$ cat config.mk
export PLATFORM = asap7
export DESIGN_NAME = reg_bus_arbiter
export DESIGN_NICKNAME = d
export VERILOG_FILES = /design/src/rtl/reg_bus_arbiter.sv
export SDC_FILE = /design/constraint.sdc
export NUM_CORES = 1
export LEC_CHECK = 0
export ABC_AREA = 1
export BUFFER_PORTS_ARGS = -buffer_cell BUFx4_ASAP7_75t_R
export CORE_ASPECT_RATIO = 1.75
export CORE_UTILIZATION = 55
export CORNER = TC
export CTS_CLUSTER_DIAMETER = 30
export DETAILED_ROUTE_END_ITERATION = 8
export GPL_TIMING_DRIVEN = 1
export PLACE_DENSITY = 0.87
export SLEW_MARGIN = 20
export SYNTH_ARGS = -nofsm -noshare
export SYNTH_HDL_FRONTEND = slang
export SYNTH_SLANG_ARGS = --single-unit
$ cat constraint.sdc
# times in ps, capacitances in fF
create_clock -name clk -period 555 [get_ports clk]
set_input_delay 111 -clock clk [delete_from_list [all_inputs] [get_ports clk]]
set_output_delay 111 -clock clk [all_outputs]
set_load 0.5 [all_outputs]
$ cat src/rtl/reg_bus_arbiter.sv
// Round-robin arbiter sharing one register-bank port between two requesters.
// Latency: bank request one edge after the request is seen; sN_rdy one edge after m_rdy.
// Backpressure: requesters hold cs until rdy; the loser waits. Optional watchdog under REG_ARB_TIMEOUT_EN.
module reg_bus_arbiter #(
  parameter int unsigned ADDR_WIDTH     = 16,
  parameter int unsigned DATA_WIDTH     = 16,
  parameter int unsigned TIMEOUT_CYCLES = 255,
  parameter logic [15:0] ERR_DATA       = 16'hDEAD
) (
  input  logic                  clk,
  input  logic                  rst,
  input  logic                  s0_cs,
  input  logic [ADDR_WIDTH-1:0] s0_addr,
  input  logic                  s0_wr_en,
  input  logic                  s0_rd_en,
  input  logic [DATA_WIDTH-1:0] s0_data_wr,
  output logic [DATA_WIDTH-1:0] s0_data_rd,
  output logic                  s0_rdy,
  input  logic                  s1_cs,
  input  logic [ADDR_WIDTH-1:0] s1_addr,
  input  logic                  s1_wr_en,
  input  logic                  s1_rd_en,
  input  logic [DATA_WIDTH-1:0] s1_data_wr,
  output logic [DATA_WIDTH-1:0] s1_data_rd,
  output logic                  s1_rdy,
  output logic                  m_cs,
  output logic [ADDR_WIDTH-1:0] m_addr,
  output logic                  m_wr_en,
  output logic                  m_rd_en,
  output logic [DATA_WIDTH-1:0] m_data_wr,
  input  logic [DATA_WIDTH-1:0] m_data_rd,
  input  logic                  m_rdy,
  output logic                  grant,
  output logic                  busy,
  output logic                  err
);

  typedef enum logic [1:0] {ST_IDLE, ST_WAIT, ST_RESP} state_t;

  localparam logic [DATA_WIDTH-1:0] ERR_RD = DATA_WIDTH'(ERR_DATA);

  state_t                state_q, state_d;
  logic                  last_grant_q, last_grant_d;
  logic                  grant_q, grant_d;
  logic                  aborted_q, aborted_d;
  logic                  busy_q, busy_d;
  logic                  err_q, err_d;
  logic                  m_cs_q, m_cs_d;
  logic [ADDR_WIDTH-1:0] m_addr_q, m_addr_d;
  logic                  m_wr_en_q, m_wr_en_d;
  logic                  m_rd_en_q, m_rd_en_d;
  logic [DATA_WIDTH-1:0] m_data_wr_q, m_data_wr_d;
  logic [DATA_WIDTH-1:0] s0_data_rd_q, s0_data_rd_d;
  logic [DATA_WIDTH-1:0] s1_data_rd_q, s1_data_rd_d;
  logic                  s0_rdy_q, s0_rdy_d;
  logic                  s1_rdy_q, s1_rdy_d;

  logic                  req0, req1, sel, sel_wr, gnt_cs, abort_now, expired;
  logic [ADDR_WIDTH-1:0] sel_addr;
  logic [DATA_WIDTH-1:0] sel_data_wr, rsp_data;

  // A request needs cs plus at least one strobe; wr_en wins when both strobes are set.
  assign req0        = s0_cs & (s0_wr_en | s0_rd_en);
  assign req1        = s1_cs & (s1_wr_en | s1_rd_en);
  assign sel         = req1 & (~req0 | ~last_grant_q);
  assign sel_addr    = sel ? s1_addr    : s0_addr;
  assign sel_data_wr = sel ? s1_data_wr : s0_data_wr;
  assign sel_wr      = sel ? s1_wr_en   : s0_wr_en;
  assign gnt_cs      = grant_q ? s1_cs : s0_cs;
  // A cs drop on the completing edge itself also discards the response.
  assign abort_now   = aborted_q | ~gnt_cs;
  assign rsp_data    = expired ? ERR_RD : m_data_rd;

`ifdef REG_ARB_TIMEOUT_EN
  localparam logic [15:0] TO_LAST = 16'(TIMEOUT_CYCLES - 1);
  logic [15:0] cnt_q, cnt_d;
  // m_rdy on the expiry edge wins, so expiry requires m_rdy low.
  assign expired = (state_q == ST_WAIT) && !m_rdy && (cnt_q == TO_LAST);
`else
  assign expired = 1'b0;
`endif

  // Next-state and next-output computation for the IDLE -> WAIT -> RESP sequence.
  always_comb begin
    state_d      = state_q;
    last_grant_d = last_grant_q;
    grant_d      = grant_q;
    aborted_d    = aborted_q;
    m_cs_d       = m_cs_q;
    m_addr_d     = m_addr_q;
    m_wr_en_d    = m_wr_en_q;
    m_rd_en_d    = m_rd_en_q;
    m_data_wr_d  = m_data_wr_q;
    s0_data_rd_d = s0_data_rd_q;
    s1_data_rd_d = s1_data_rd_q;
    s0_rdy_d     = 1'b0;
    s1_rdy_d     = 1'b0;
    err_d        = 1'b0;
`ifdef REG_ARB_TIMEOUT_EN
    cnt_d        = cnt_q;
`endif
    case (state_q)
      ST_IDLE: begin
        aborted_d = 1'b0;
        if (req0 || req1) begin
          state_d      = ST_WAIT;
          grant_d      = sel;
          last_grant_d = sel;
          m_cs_d       = 1'b1;
          m_addr_d     = sel_addr;
          m_data_wr_d  = sel_data_wr;
          m_wr_en_d    = sel_wr;
          m_rd_en_d    = ~sel_wr;
`ifdef REG_ARB_TIMEOUT_EN
          cnt_d        = '0;
`endif
        end
      end
      ST_WAIT: begin
`ifdef REG_ARB_TIMEOUT_EN
        cnt_d = cnt_q + 16'd1;
`endif
        if (!gnt_cs) aborted_d = 1'b1;
        if (m_rdy || expired) begin
          state_d   = ST_RESP;
          m_cs_d    = 1'b0;
          m_wr_en_d = 1'b0;
          m_rd_en_d = 1'b0;
          err_d     = expired;
          if (!abort_now) begin
            if (grant_q) begin
              s1_rdy_d = 1'b1;
              if (m_rd_en_q) s1_data_rd_d = rsp_data;
            end else begin
              s0_rdy_d = 1'b1;
              if (m_rd_en_q) s0_data_rd_d = rsp_data;
            end
          end
        end
      end
      // One idle-bound cycle lets the requester drop cs before re-arbitration.
      ST_RESP: state_d = ST_IDLE;
      default: state_d = ST_IDLE;
    endcase
    busy_d = (state_d != ST_IDLE);
  end

  // All state and outputs are registered; reset drops the bank request immediately.
  always_ff @(posedge clk or posedge rst) begin
    if (rst) begin
      state_q      <= ST_IDLE;
      last_grant_q <= 1'b1;
      grant_q      <= 1'b0;
      aborted_q    <= 1'b0;
      busy_q       <= 1'b0;
      err_q        <= 1'b0;
      m_cs_q       <= 1'b0;
      m_addr_q     <= '0;
      m_wr_en_q    <= 1'b0;
      m_rd_en_q    <= 1'b0;
      m_data_wr_q  <= '0;
      s0_data_rd_q <= '0;
      s1_data_rd_q <= '0;
      s0_rdy_q     <= 1'b0;
      s1_rdy_q     <= 1'b0;
`ifdef REG_ARB_TIMEOUT_EN
      cnt_q        <= '0;
`endif
    end else begin
      state_q      <= state_d;
      last_grant_q <= last_grant_d;
      grant_q      <= grant_d;
      aborted_q    <= aborted_d;
      busy_q       <= busy_d;
      err_q        <= err_d;
      m_cs_q       <= m_cs_d;
      m_addr_q     <= m_addr_d;
      m_wr_en_q    <= m_wr_en_d;
      m_rd_en_q    <= m_rd_en_d;
      m_data_wr_q  <= m_data_wr_d;
      s0_data_rd_q <= s0_data_rd_d;
      s1_data_rd_q <= s1_data_rd_d;
      s0_rdy_q     <= s0_rdy_d;
      s1_rdy_q     <= s1_rdy_d;
`ifdef REG_ARB_TIMEOUT_EN
      cnt_q        <= cnt_d;
`endif
    end
  end

  assign m_cs       = m_cs_q;
  assign m_addr     = m_addr_q;
  assign m_wr_en    = m_wr_en_q;
  assign m_rd_en    = m_rd_en_q;
  assign m_data_wr  = m_data_wr_q;
  assign s0_data_rd = s0_data_rd_q;
  assign s1_data_rd = s1_data_rd_q;
  assign s0_rdy     = s0_rdy_q;
  assign s1_rdy     = s1_rdy_q;
  assign grant      = grant_q;
  assign busy       = busy_q;
  assign err        = err_q;

endmodule

==> results of run 1 <==
-- sequential cells by signal, indices dropped and copies added (netlist names) --
signal and flops:
aborted_q 1, m_addr 16, last_grant_q 1, m_wr_en 1
state_q 2, m_data_wr 16, grant 1, s0_rdy 1
s0_data_rd 16, s1_rdy 1, m_rd_en 1, busy 1
s1_data_rd 16, m_cs 1
-- critical path, cell delays in order (launching register included) --
cell	delay (ps)
DFFASRHQNx1	90
INVx4	27
BUFx4	31
-- area by class of cell --
type | count | share of cell area
timing repair buffer | 163 | 0.210
tap | 98 | 0.0361
sequential | 75 | 0.359
inverter | 95 | 0.0537
tie | 76 | 0.0420
clock buffer | 12 | 0.0169
multi-input combinational | 191 | 0.282
-- power by group through the flow --
stage	Sequential, uW	Combinational (uW)	Clock [uW]
after floorplan	295	251	0
after global placement	300	398	0
after detailed placement	301	405	0
after CTS	297	406	92.3
after global routing	301	424	97.2
final	297	405	91.7
-- cell usage after synthesis, drive strengths merged --
library cell	number	area (um^2)
AND2	1	0.0875
AO21	2	0.175
AOI21	2	0.233
BUF	23	2.19
DFFASRHQN	75	28.4
INV	95	4.24
NAND2	6	0.758
NAND3	2	0.321
NOR2	38	3.62
OA21	4	0.408
OAI21	103	12.0
OAI22	32	4.67
OR3	1	0.0875
TIEHI	1	0.0437
TIELO	1	0.0437
-- final timing paths --
path	slack [ps]	end	cells after the start	startpoint
worst max-delay path	232	grant	2	grant
worst min-delay path	57	m_cs	1	m_cs
worst max register to register	242	s0_data_rd[2]	6	grant
worst min register to register	57	m_cs	1	m_cs
max in group asynchronous	322	s1_data_rd[6]	3	rst
min in group asynchronous	99	s0_data_rd[0]	2	rst
-- metal layers --
metal  wire, um  GRT usage  up-vias
M1            -          -     1589
M2          389      0.199     2282
M3          613      0.209      316
M4          144     0.0540       84
M5           89     0.0508        0
M6            0          0        0
M7            0          0        -
-- through the flow --
stage / utilization / cell area, um^2 / cells
after global routing: 0.781 / 79.2 / 710
after detailed placement: 0.768 / 77.9 / 698
after floorplan: - / 60.6 / 460
final: 0.781 / 79.2 / 710
after CTS: 0.781 / 79.2 / 710
after global placement: 0.768 / 77.9 / 698
-- cells by family after synthesis --
family / synth area share
compound gates: 0.305
simple gates: 0.0850
buf+inv: 0.112
other cells: 0.00153
flops: 0.496
==> results.sh, run 1 <==
export IMPL_status="finished, final reports clean"
export IMPL_intPower_uw=500
export IMPL_crit_fanout=5
export IMPL_clk_latency_ps=62
export IMPL_routed_via_count=4271
export IMPL_fin_hold_ws_ps=56.5
export IMPL_cts_num_sinks=75
export IMPL_drt_iter0_drc=51
export IMPL_cts_tree="done"
export IMPL_pwr_share_clk=0.116
export IMPL_setup_slack_ps=232
export IMPL_drc=0
export IMPL_p_leak_uw=0.0539
export IMPL_final_min_clock_period_ps=323
export IMPL_max_cap_violations=0
export IMPL_worst_setup_path_type="reg2out"
export IMPL_io_buffers=159
export IMPL_worst_pin_slew_ps=249
export IMPL_p_per_area_nw_per_um2=10000
export IMPL_slew_headroom=0.221
export IMPL_drive_above_1_share=0.317
export IMPL_synthDistinctLibCells=23
export IMPL_diodes=0
export IMPL_syn_inst=386
export IMPL_wirelength_um=1240
export IMPL_clock_tree_root_cell="BUFx4"
export IMPL_ys_warn_count=1
export IMPL_fin_tns_setup_ps=0
export IMPL_setup_viol=0
export IMPL_max_vdd_ir_drop_uv=3800
export IMPL_fin_crit_sh=0.582
export IMPL_p_comb_frac=0.511
export IMPL_num_io_pins=161
export IMPL_nNetsFinal=700
export IMPL_numCtsBuffers=9
export IMPL_critPathArrivalTime_ps=212
export IMPL_drtAntennaViolNets=0
export IMPL_layout_commonest_cell="BUFx4"
export IMPL_area_growth_pct=38.2
export IMPL_vias_per_cell=6.02
export IMPL_die_w_um=9.72
export IMPL_grt_pass1_vias=4240
export IMPL_rows=49
export IMPL_gr_total_overflow=0
export IMPL_clk_path_buf_depth=2
export IMPL_fp_dieH_um=15.5
export IMPL_p_seq_frac=0.374
export IMPL_syn_area_per_cell_um2=0.148
export IMPL_multi_input_area_um2=22.4
export IMPL_ys_seq_elements=75
export IMPL_cts_resized_gates=0
export IMPL_endpoint_kind="output port"
export IMPL_drt_first_pass_iters=3
export IMPL_num_fill_cells=501
export IMPL_layout_common_cells="BUFx4 (168), OAI21x1 (103), INVx1 (90), DFFASRHQNx1 (75), TIEHIx1 (75)"
export IMPL_dieArea_um2=151
export IMPL_hold_path_class="reg2reg"
export IMPL_critPathLaunchType="flop"
export IMPL_grt_max_degree=69
export IMPL_post_cts_setup_buffer_count=0
export IMPL_netlist_area_um2=57.3
export IMPL_wire_per_inst_um=1.74
export IMPL_grt_total_usage=0.104
export IMPL_place_ws_ps=205
export IMPL_power_uw=793
export IMPL_core_area_um2=101
export IMPL_gp_congestion=0.583
export IMPL_htreeDepth=3
export IMPL_crit_required_ps=444
export IMPL_cts_hold_buf=0
export IMPL_swShare=0.370
export IMPL_yosysSeqAreaShare=0.496
export IMPL_switching_power_uw=293
export IMPL_fmax_mhz=3100
export IMPL_dp_hpwl_um=988
export IMPL_rsz0062_at_grt="false"
export IMPL_grt_pass1_wl_um=2040
export IMPL_register_area_um2=28.4
export IMPL_drv_slew=0
export IMPL_final_hold_viol_count=0
export IMPL_start_util=0.565
export IMPL_skew_ps=3.96
export IMPL_path_clk_slew_ps=21
Note: power is estimated with default switching activity, not from simulation.
==> run 2, diff against run 1 <==
- CORE_UTILIZATION: 55 -> 46
- PLACE_DENSITY: 0.87 -> 0.78
- clock period: 555 -> 280 ps (I/O delays scaled with it)
==> run 2 against run 1 <==
Compared with the run above:
- combinational power rose by 100%
- cell count rose by 3.8%
- global-route usage fell by 1.0 points
- flip-flop and latch count did not move
- first-iteration DRC count did not move
- sequential share of layout area fell by 1.1 points
- total power rose by 100%
- via count rose by 0.42%
- core utilization fell by 11 points
- register-to-register slack got worse by 220 ps
- count of clock-buffer cells in the layout fell by 1
- critical endpoint is now s0_data_rd[3]
- largest power group unchanged
==> results.sh, run 2 (same netlist as run 1, synthesis figures left out) <==
export IMPL_core_area_um2=122
export IMPL_setup_slack_ps=25.2
export IMPL_post_cts_setup_buffer_count=0
export IMPL_num_io_pins=161
export IMPL_rows=54
export IMPL_final_hold_viol_count=0
export IMPL_start_util=0.470
export IMPL_slew_headroom=0.689
export IMPL_htreeDepth=3
export IMPL_max_cap_violations=0
export IMPL_critPathArrivalTime_ps=310
export IMPL_stdcell_count=737
export IMPL_skew_ps=4.20
export IMPL_crit_fanout=16
export IMPL_layout_common_cells="BUFx4 (168), OAI21x1 (103), INVx1 (90), DFFASRHQNx1 (75), TIEHIx1 (75)"
export IMPL_p_leak_uw=0.0573
export IMPL_numCtsBuffers=9
export IMPL_cts_resized_gates=0
export IMPL_area_growth_pct=42.4
export IMPL_drc=0
export IMPL_drive_above_1_share=0.335
export IMPL_wirelength_um=1300
export IMPL_status="finished, final reports clean"
export IMPL_wire_per_inst_um=1.76
export IMPL_fmax_mhz=3920
export IMPL_dieArea_um2=175
export IMPL_drt_first_pass_iters=2
export IMPL_grt_pass1_vias=4572
export IMPL_crit_required_ps=335
export IMPL_p_per_area_nw_per_um2=19800
export IMPL_layout_commonest_cell="BUFx4"
export IMPL_routed_via_count=4289
export IMPL_path_clk_slew_ps=25
export IMPL_worst_pin_slew_ps=99.7
export IMPL_drtAntennaViolNets=0
export IMPL_grt_pass1_wl_um=2130
export IMPL_fin_crit_sh=0.910
export IMPL_fin_hold_ws_ps=16.6
export IMPL_cts_num_sinks=75
export IMPL_power_uw=1610
export IMPL_max_vdd_ir_drop_uv=4550
export IMPL_place_ws_ps=25.1
export IMPL_endpoint_kind="flop"
export IMPL_drv_slew=0
export IMPL_worst_setup_path_type="reg2reg"
export IMPL_dp_cells=722
export IMPL_io_buffers=159
export IMPL_diodes=0
export IMPL_vias_per_cell=5.82
export IMPL_clk_latency_ps=62
export IMPL_gp_congestion=0.558
export IMPL_gr_total_overflow=0
export IMPL_rsz0062_at_grt="false"
export IMPL_dp_hpwl_um=1070
export IMPL_fin_tns_setup_ps=0
export IMPL_clock_tree_root_cell="BUFx4"
export IMPL_clk_path_buf_depth=2
export IMPL_critPathLaunchType="flop"
export IMPL_final_min_clock_period_ps=255
export IMPL_drt_iter0_drc=51
export IMPL_hold_path_class="in2async"
export IMPL_nNetsFinal=714
export IMPL_cts_hold_buf=0
export IMPL_setup_viol=0
export IMPL_cts_tree="done"
export IMPL_fp_dieH_um=16.8
export IMPL_die_w_um=10.4
export IMPL_grt_max_degree=35
export IMPL_grt_total_usage=0.0939
## run 2: cell count changes in the layout (fill, tap and decap cells not counted)
cell	previous run	this run
BUFx10	0	1
BUFx2	1	0
BUFx3	3	7
BUFx6f	1	10
INVx3	0	3
INVx4	1	2
## run 2: metal layers
metal	track usage	routed length (um)
M2	0.168	401
M3	0.203	680
M4	0.0425	132
M7	0	0
M6	0	0
M5	0.0445	86
## run 2: final timing paths
kind | start | to | slack [ps] | depth (start not counted)
setup reg to reg | grant | s0_data_rd[3] | 25 | 6
max in group asynchronous | rst | s0_data_rd[1] | 173 | 3
setup / recovery | grant | s0_data_rd[3] | 25 | 6
min in group clk | s1_data_wr[0] | m_data_wr[0] | 18 | 3
hold / removal | rst | m_addr[4] | 17 | 2
hold reg to reg | m_cs | m_cs | 57 | 1
## run 2: layout make-up
type	instances	area [um^2]
repair buffers	177	18.5
fillers	660	40.4
tie cells	76	3.32
multi-input cells	191	22.4
inverters	95	4.26
clock buffers	11	1.27
well taps	108	3.15
clock inverters	4	0.306
flip-flops and latches	75	28.4
## run 2: power by group
group          switching, uW  internal (uW)
Clock                    110           87.6
Combinational            410            419
Sequential              84.3            503
## run 2: metrics by stage
stage | cell area (um^2) | util
detailed placement | 80.0 | 0.656
global placement | 80.0 | 0.656
floorplan | 60.6 | -
CTS | 81.6 | 0.669
global route | 81.6 | 0.669
finish | 81.6 | 0.669
## run 2: worst max-delay path: stages, from the launching register on
cell         delay (ps)
DFFASRHQNx1          80
OAI21x1              33
NOR2x2               24
NAND2x2              22
NOR2x2               17
NAND2x2              46
OAI21x1              19
==> run 3, diff against run 2 <==
- CORE_UTILIZATION: 46 -> 55
- PLACE_DENSITY: 0.78 -> 0.87
- clock period: 280 -> 312 ps (I/O delays scaled with it)
==> run 3 against run 2 <==
Compared with the run above:
- design area shrank 1.6%
- total power shrank 11%
- count of clock-buffer cells in the layout grew 1
- core utilization grew 12 points
- largest cell class unchanged
- global-route usage grew 1.2 points
- critical path depth shrank 4
- sequential share of layout area grew 0.58 points
- cell count shrank 2.6%
- first-iteration DRC count shrank 29%
- routed wire length shrank 3.7%
- non-clock buffer count shrank 9
- critical path type is now reg2out
- worst setup slack gained 14 ps
- highest routed layer unchanged
==> results.sh, run 3 (same netlist as run 1, synthesis figures left out) <==
export IMPL_drc=0
export IMPL_fin_crit_sh=0.874
export IMPL_io_buffers=159
export IMPL_grt_pass1_wl_um=2080
export IMPL_wirelength_um=1250
export IMPL_hold_path_end="m_data_wr[10]"
export IMPL_dieArea_um2=151
export IMPL_fmax_mhz=3670
export IMPL_dr_wl_m4_um=161
export IMPL_fin_area_um2=80.3
export IMPL_power_uw=1430
export IMPL_critPathArrivalTime_ps=210
export IMPL_layout_commonest_cell="BUFx4"
export IMPL_gr_total_overflow=0
export IMPL_gp_congestion=0.537
export IMPL_drtAntennaViolNets=0
export IMPL_area_growth_pct=40.0
export IMPL_max_cap_violations=0
export IMPL_worst_r2r_path_depth=6
export IMPL_drive_above_1_share=0.326
export IMPL_grt_pass1_vias=4271
export IMPL_cts_tree="done"
export IMPL_fp_dieH_um=15.5
export IMPL_hold_path_class="in2reg"
export IMPL_htreeDepth=3
export IMPL_wire_per_inst_um=1.74
export IMPL_diodes=0
export IMPL_p_per_area_nw_per_um2=17900
export IMPL_num_io_pins=161
export IMPL_start_util=0.565
export IMPL_dp_cells=703
export IMPL_p_leak_uw=0.0556
export IMPL_rsz0062_at_grt="false"
export IMPL_crit_fanout=5
export IMPL_startpoint="grant"
export IMPL_layout_common_cells="BUFx4 (168), OAI21x1 (103), INVx1 (90), DFFASRHQNx1 (75), TIEHIx1 (75)"
export IMPL_final_min_clock_period_ps=273
export IMPL_m3_wirelength_um=636
export IMPL_cts_resized_gates=0
export IMPL_m2_length_um=370
export IMPL_slew_headroom=0.553
export IMPL_dp_hpwl_um=1010
export IMPL_highest_layer="M5"
export IMPL_core_area_um2=101
export IMPL_endpoint_kind="output port"
export IMPL_worst_pin_slew_ps=143
export IMPL_drv_slew=0
export IMPL_drt_iter0_drc=36
export IMPL_crit_required_ps=250
export IMPL_path_clk_slew_ps=25
export IMPL_fin_tns_setup_ps=0
export IMPL_skew_ps=4.60
export IMPL_timing_rr_start="grant"
export IMPL_cts_num_sinks=75
export IMPL_routed_via_count=4289
export IMPL_grt_total_usage=0.106
export IMPL_reg2reg_setup_slack_ps=40
export IMPL_clock_tree_root_cell="BUFx4"
export IMPL_clk_path_buf_depth=2
export IMPL_clk_latency_ps=63
export IMPL_die_w_um=9.72
export IMPL_hold_depth=3
export IMPL_grt_max_degree=57
export IMPL_post_cts_setup_buffer_count=0
export IMPL_numCtsBuffers=9
export IMPL_status="finished, final reports clean"
export IMPL_drt_first_pass_iters=4
export IMPL_vias_per_cell=5.97
export IMPL_stdcell_count=718
export IMPL_setup_viol=0
export IMPL_worst_setup_path_type="reg2out"
export IMPL_rows=49
export IMPL_min_from="s1_data_wr[10]"
export IMPL_nNetsFinal=705
export IMPL_max_vdd_ir_drop_uv=5090
export IMPL_critPathLaunchType="flop"
export IMPL_placed_cell_area_um2=78.5
export IMPL_cts_hold_buf=0
export IMPL_final_hold_viol_count=0
export IMPL_reg2reg_to="s1_data_rd[3]"
run 3: cell count changes in the layout (fill, tap and decap cells not counted):
cell and change:
INVx4 +1, BUFx3 -2, INVx3 -2, BUFx10 +1, BUFx6f -7
run 3: power by group:
group / total [uW] / internal [uW] / switching (uW)
Combinational: 718 / 357 / 361
Clock: 189 / 90.8 / 98.4
Sequential: 527 / 451 / 75.6
Total: 1430 / 899 / 535
run 3: layer usage:
layer / up-vias / track usage
M1: 1602 / -
M2: 2269 / 0.201
M3: 331 / 0.213
M4: 87 / 0.0611
M5: 0 / 0.0478
M6: 0 / 0
M7: - / 0
run 3: cell type report:
class	instances	area (um^2)
sequential	75	28.4
tap	98	2.86
clock buffer	12	1.47
inverter	95	4.26
clock inverter	3	0.248
timing repair buffer	168	17.3
multi-input combinational	191	22.4
fill	531	21.2
tie	76	3.32
run 3: critical path, cell delays in order (launching register included):
cell and delay (ps):
DFFASRHQNx1 90, INVx4 26, BUFx4 30
run 3: metrics by stage:
step            util  setup WS, ps  hold slack (ps)
4_1_cts        0.791          36.9             22.0
2_1_floorplan      -          40.7             55.2
5_1_grt        0.791          29.9             18.8
3_3_place_gp   0.774          47.3             57.3
3_5_place_dp   0.774          40.9             57.2
6_report       0.791          39.2             22.5
run 3: worst max path at each step:
| stage | to | slack [ps] | cells after the start |
|---|---|---|---|
| floorplan | s0_data_rd[0] | 41 | 6 |
| global placement | s1_data_rd[4] | 47 | 7 |
| detailed placement | s1_data_rd[6] | 41 | 7 |
| CTS | grant | 37 | 2 |
| global route | s1_data_rd[0] | 30 | 6 |
| finish | grant | 39 | 2 |
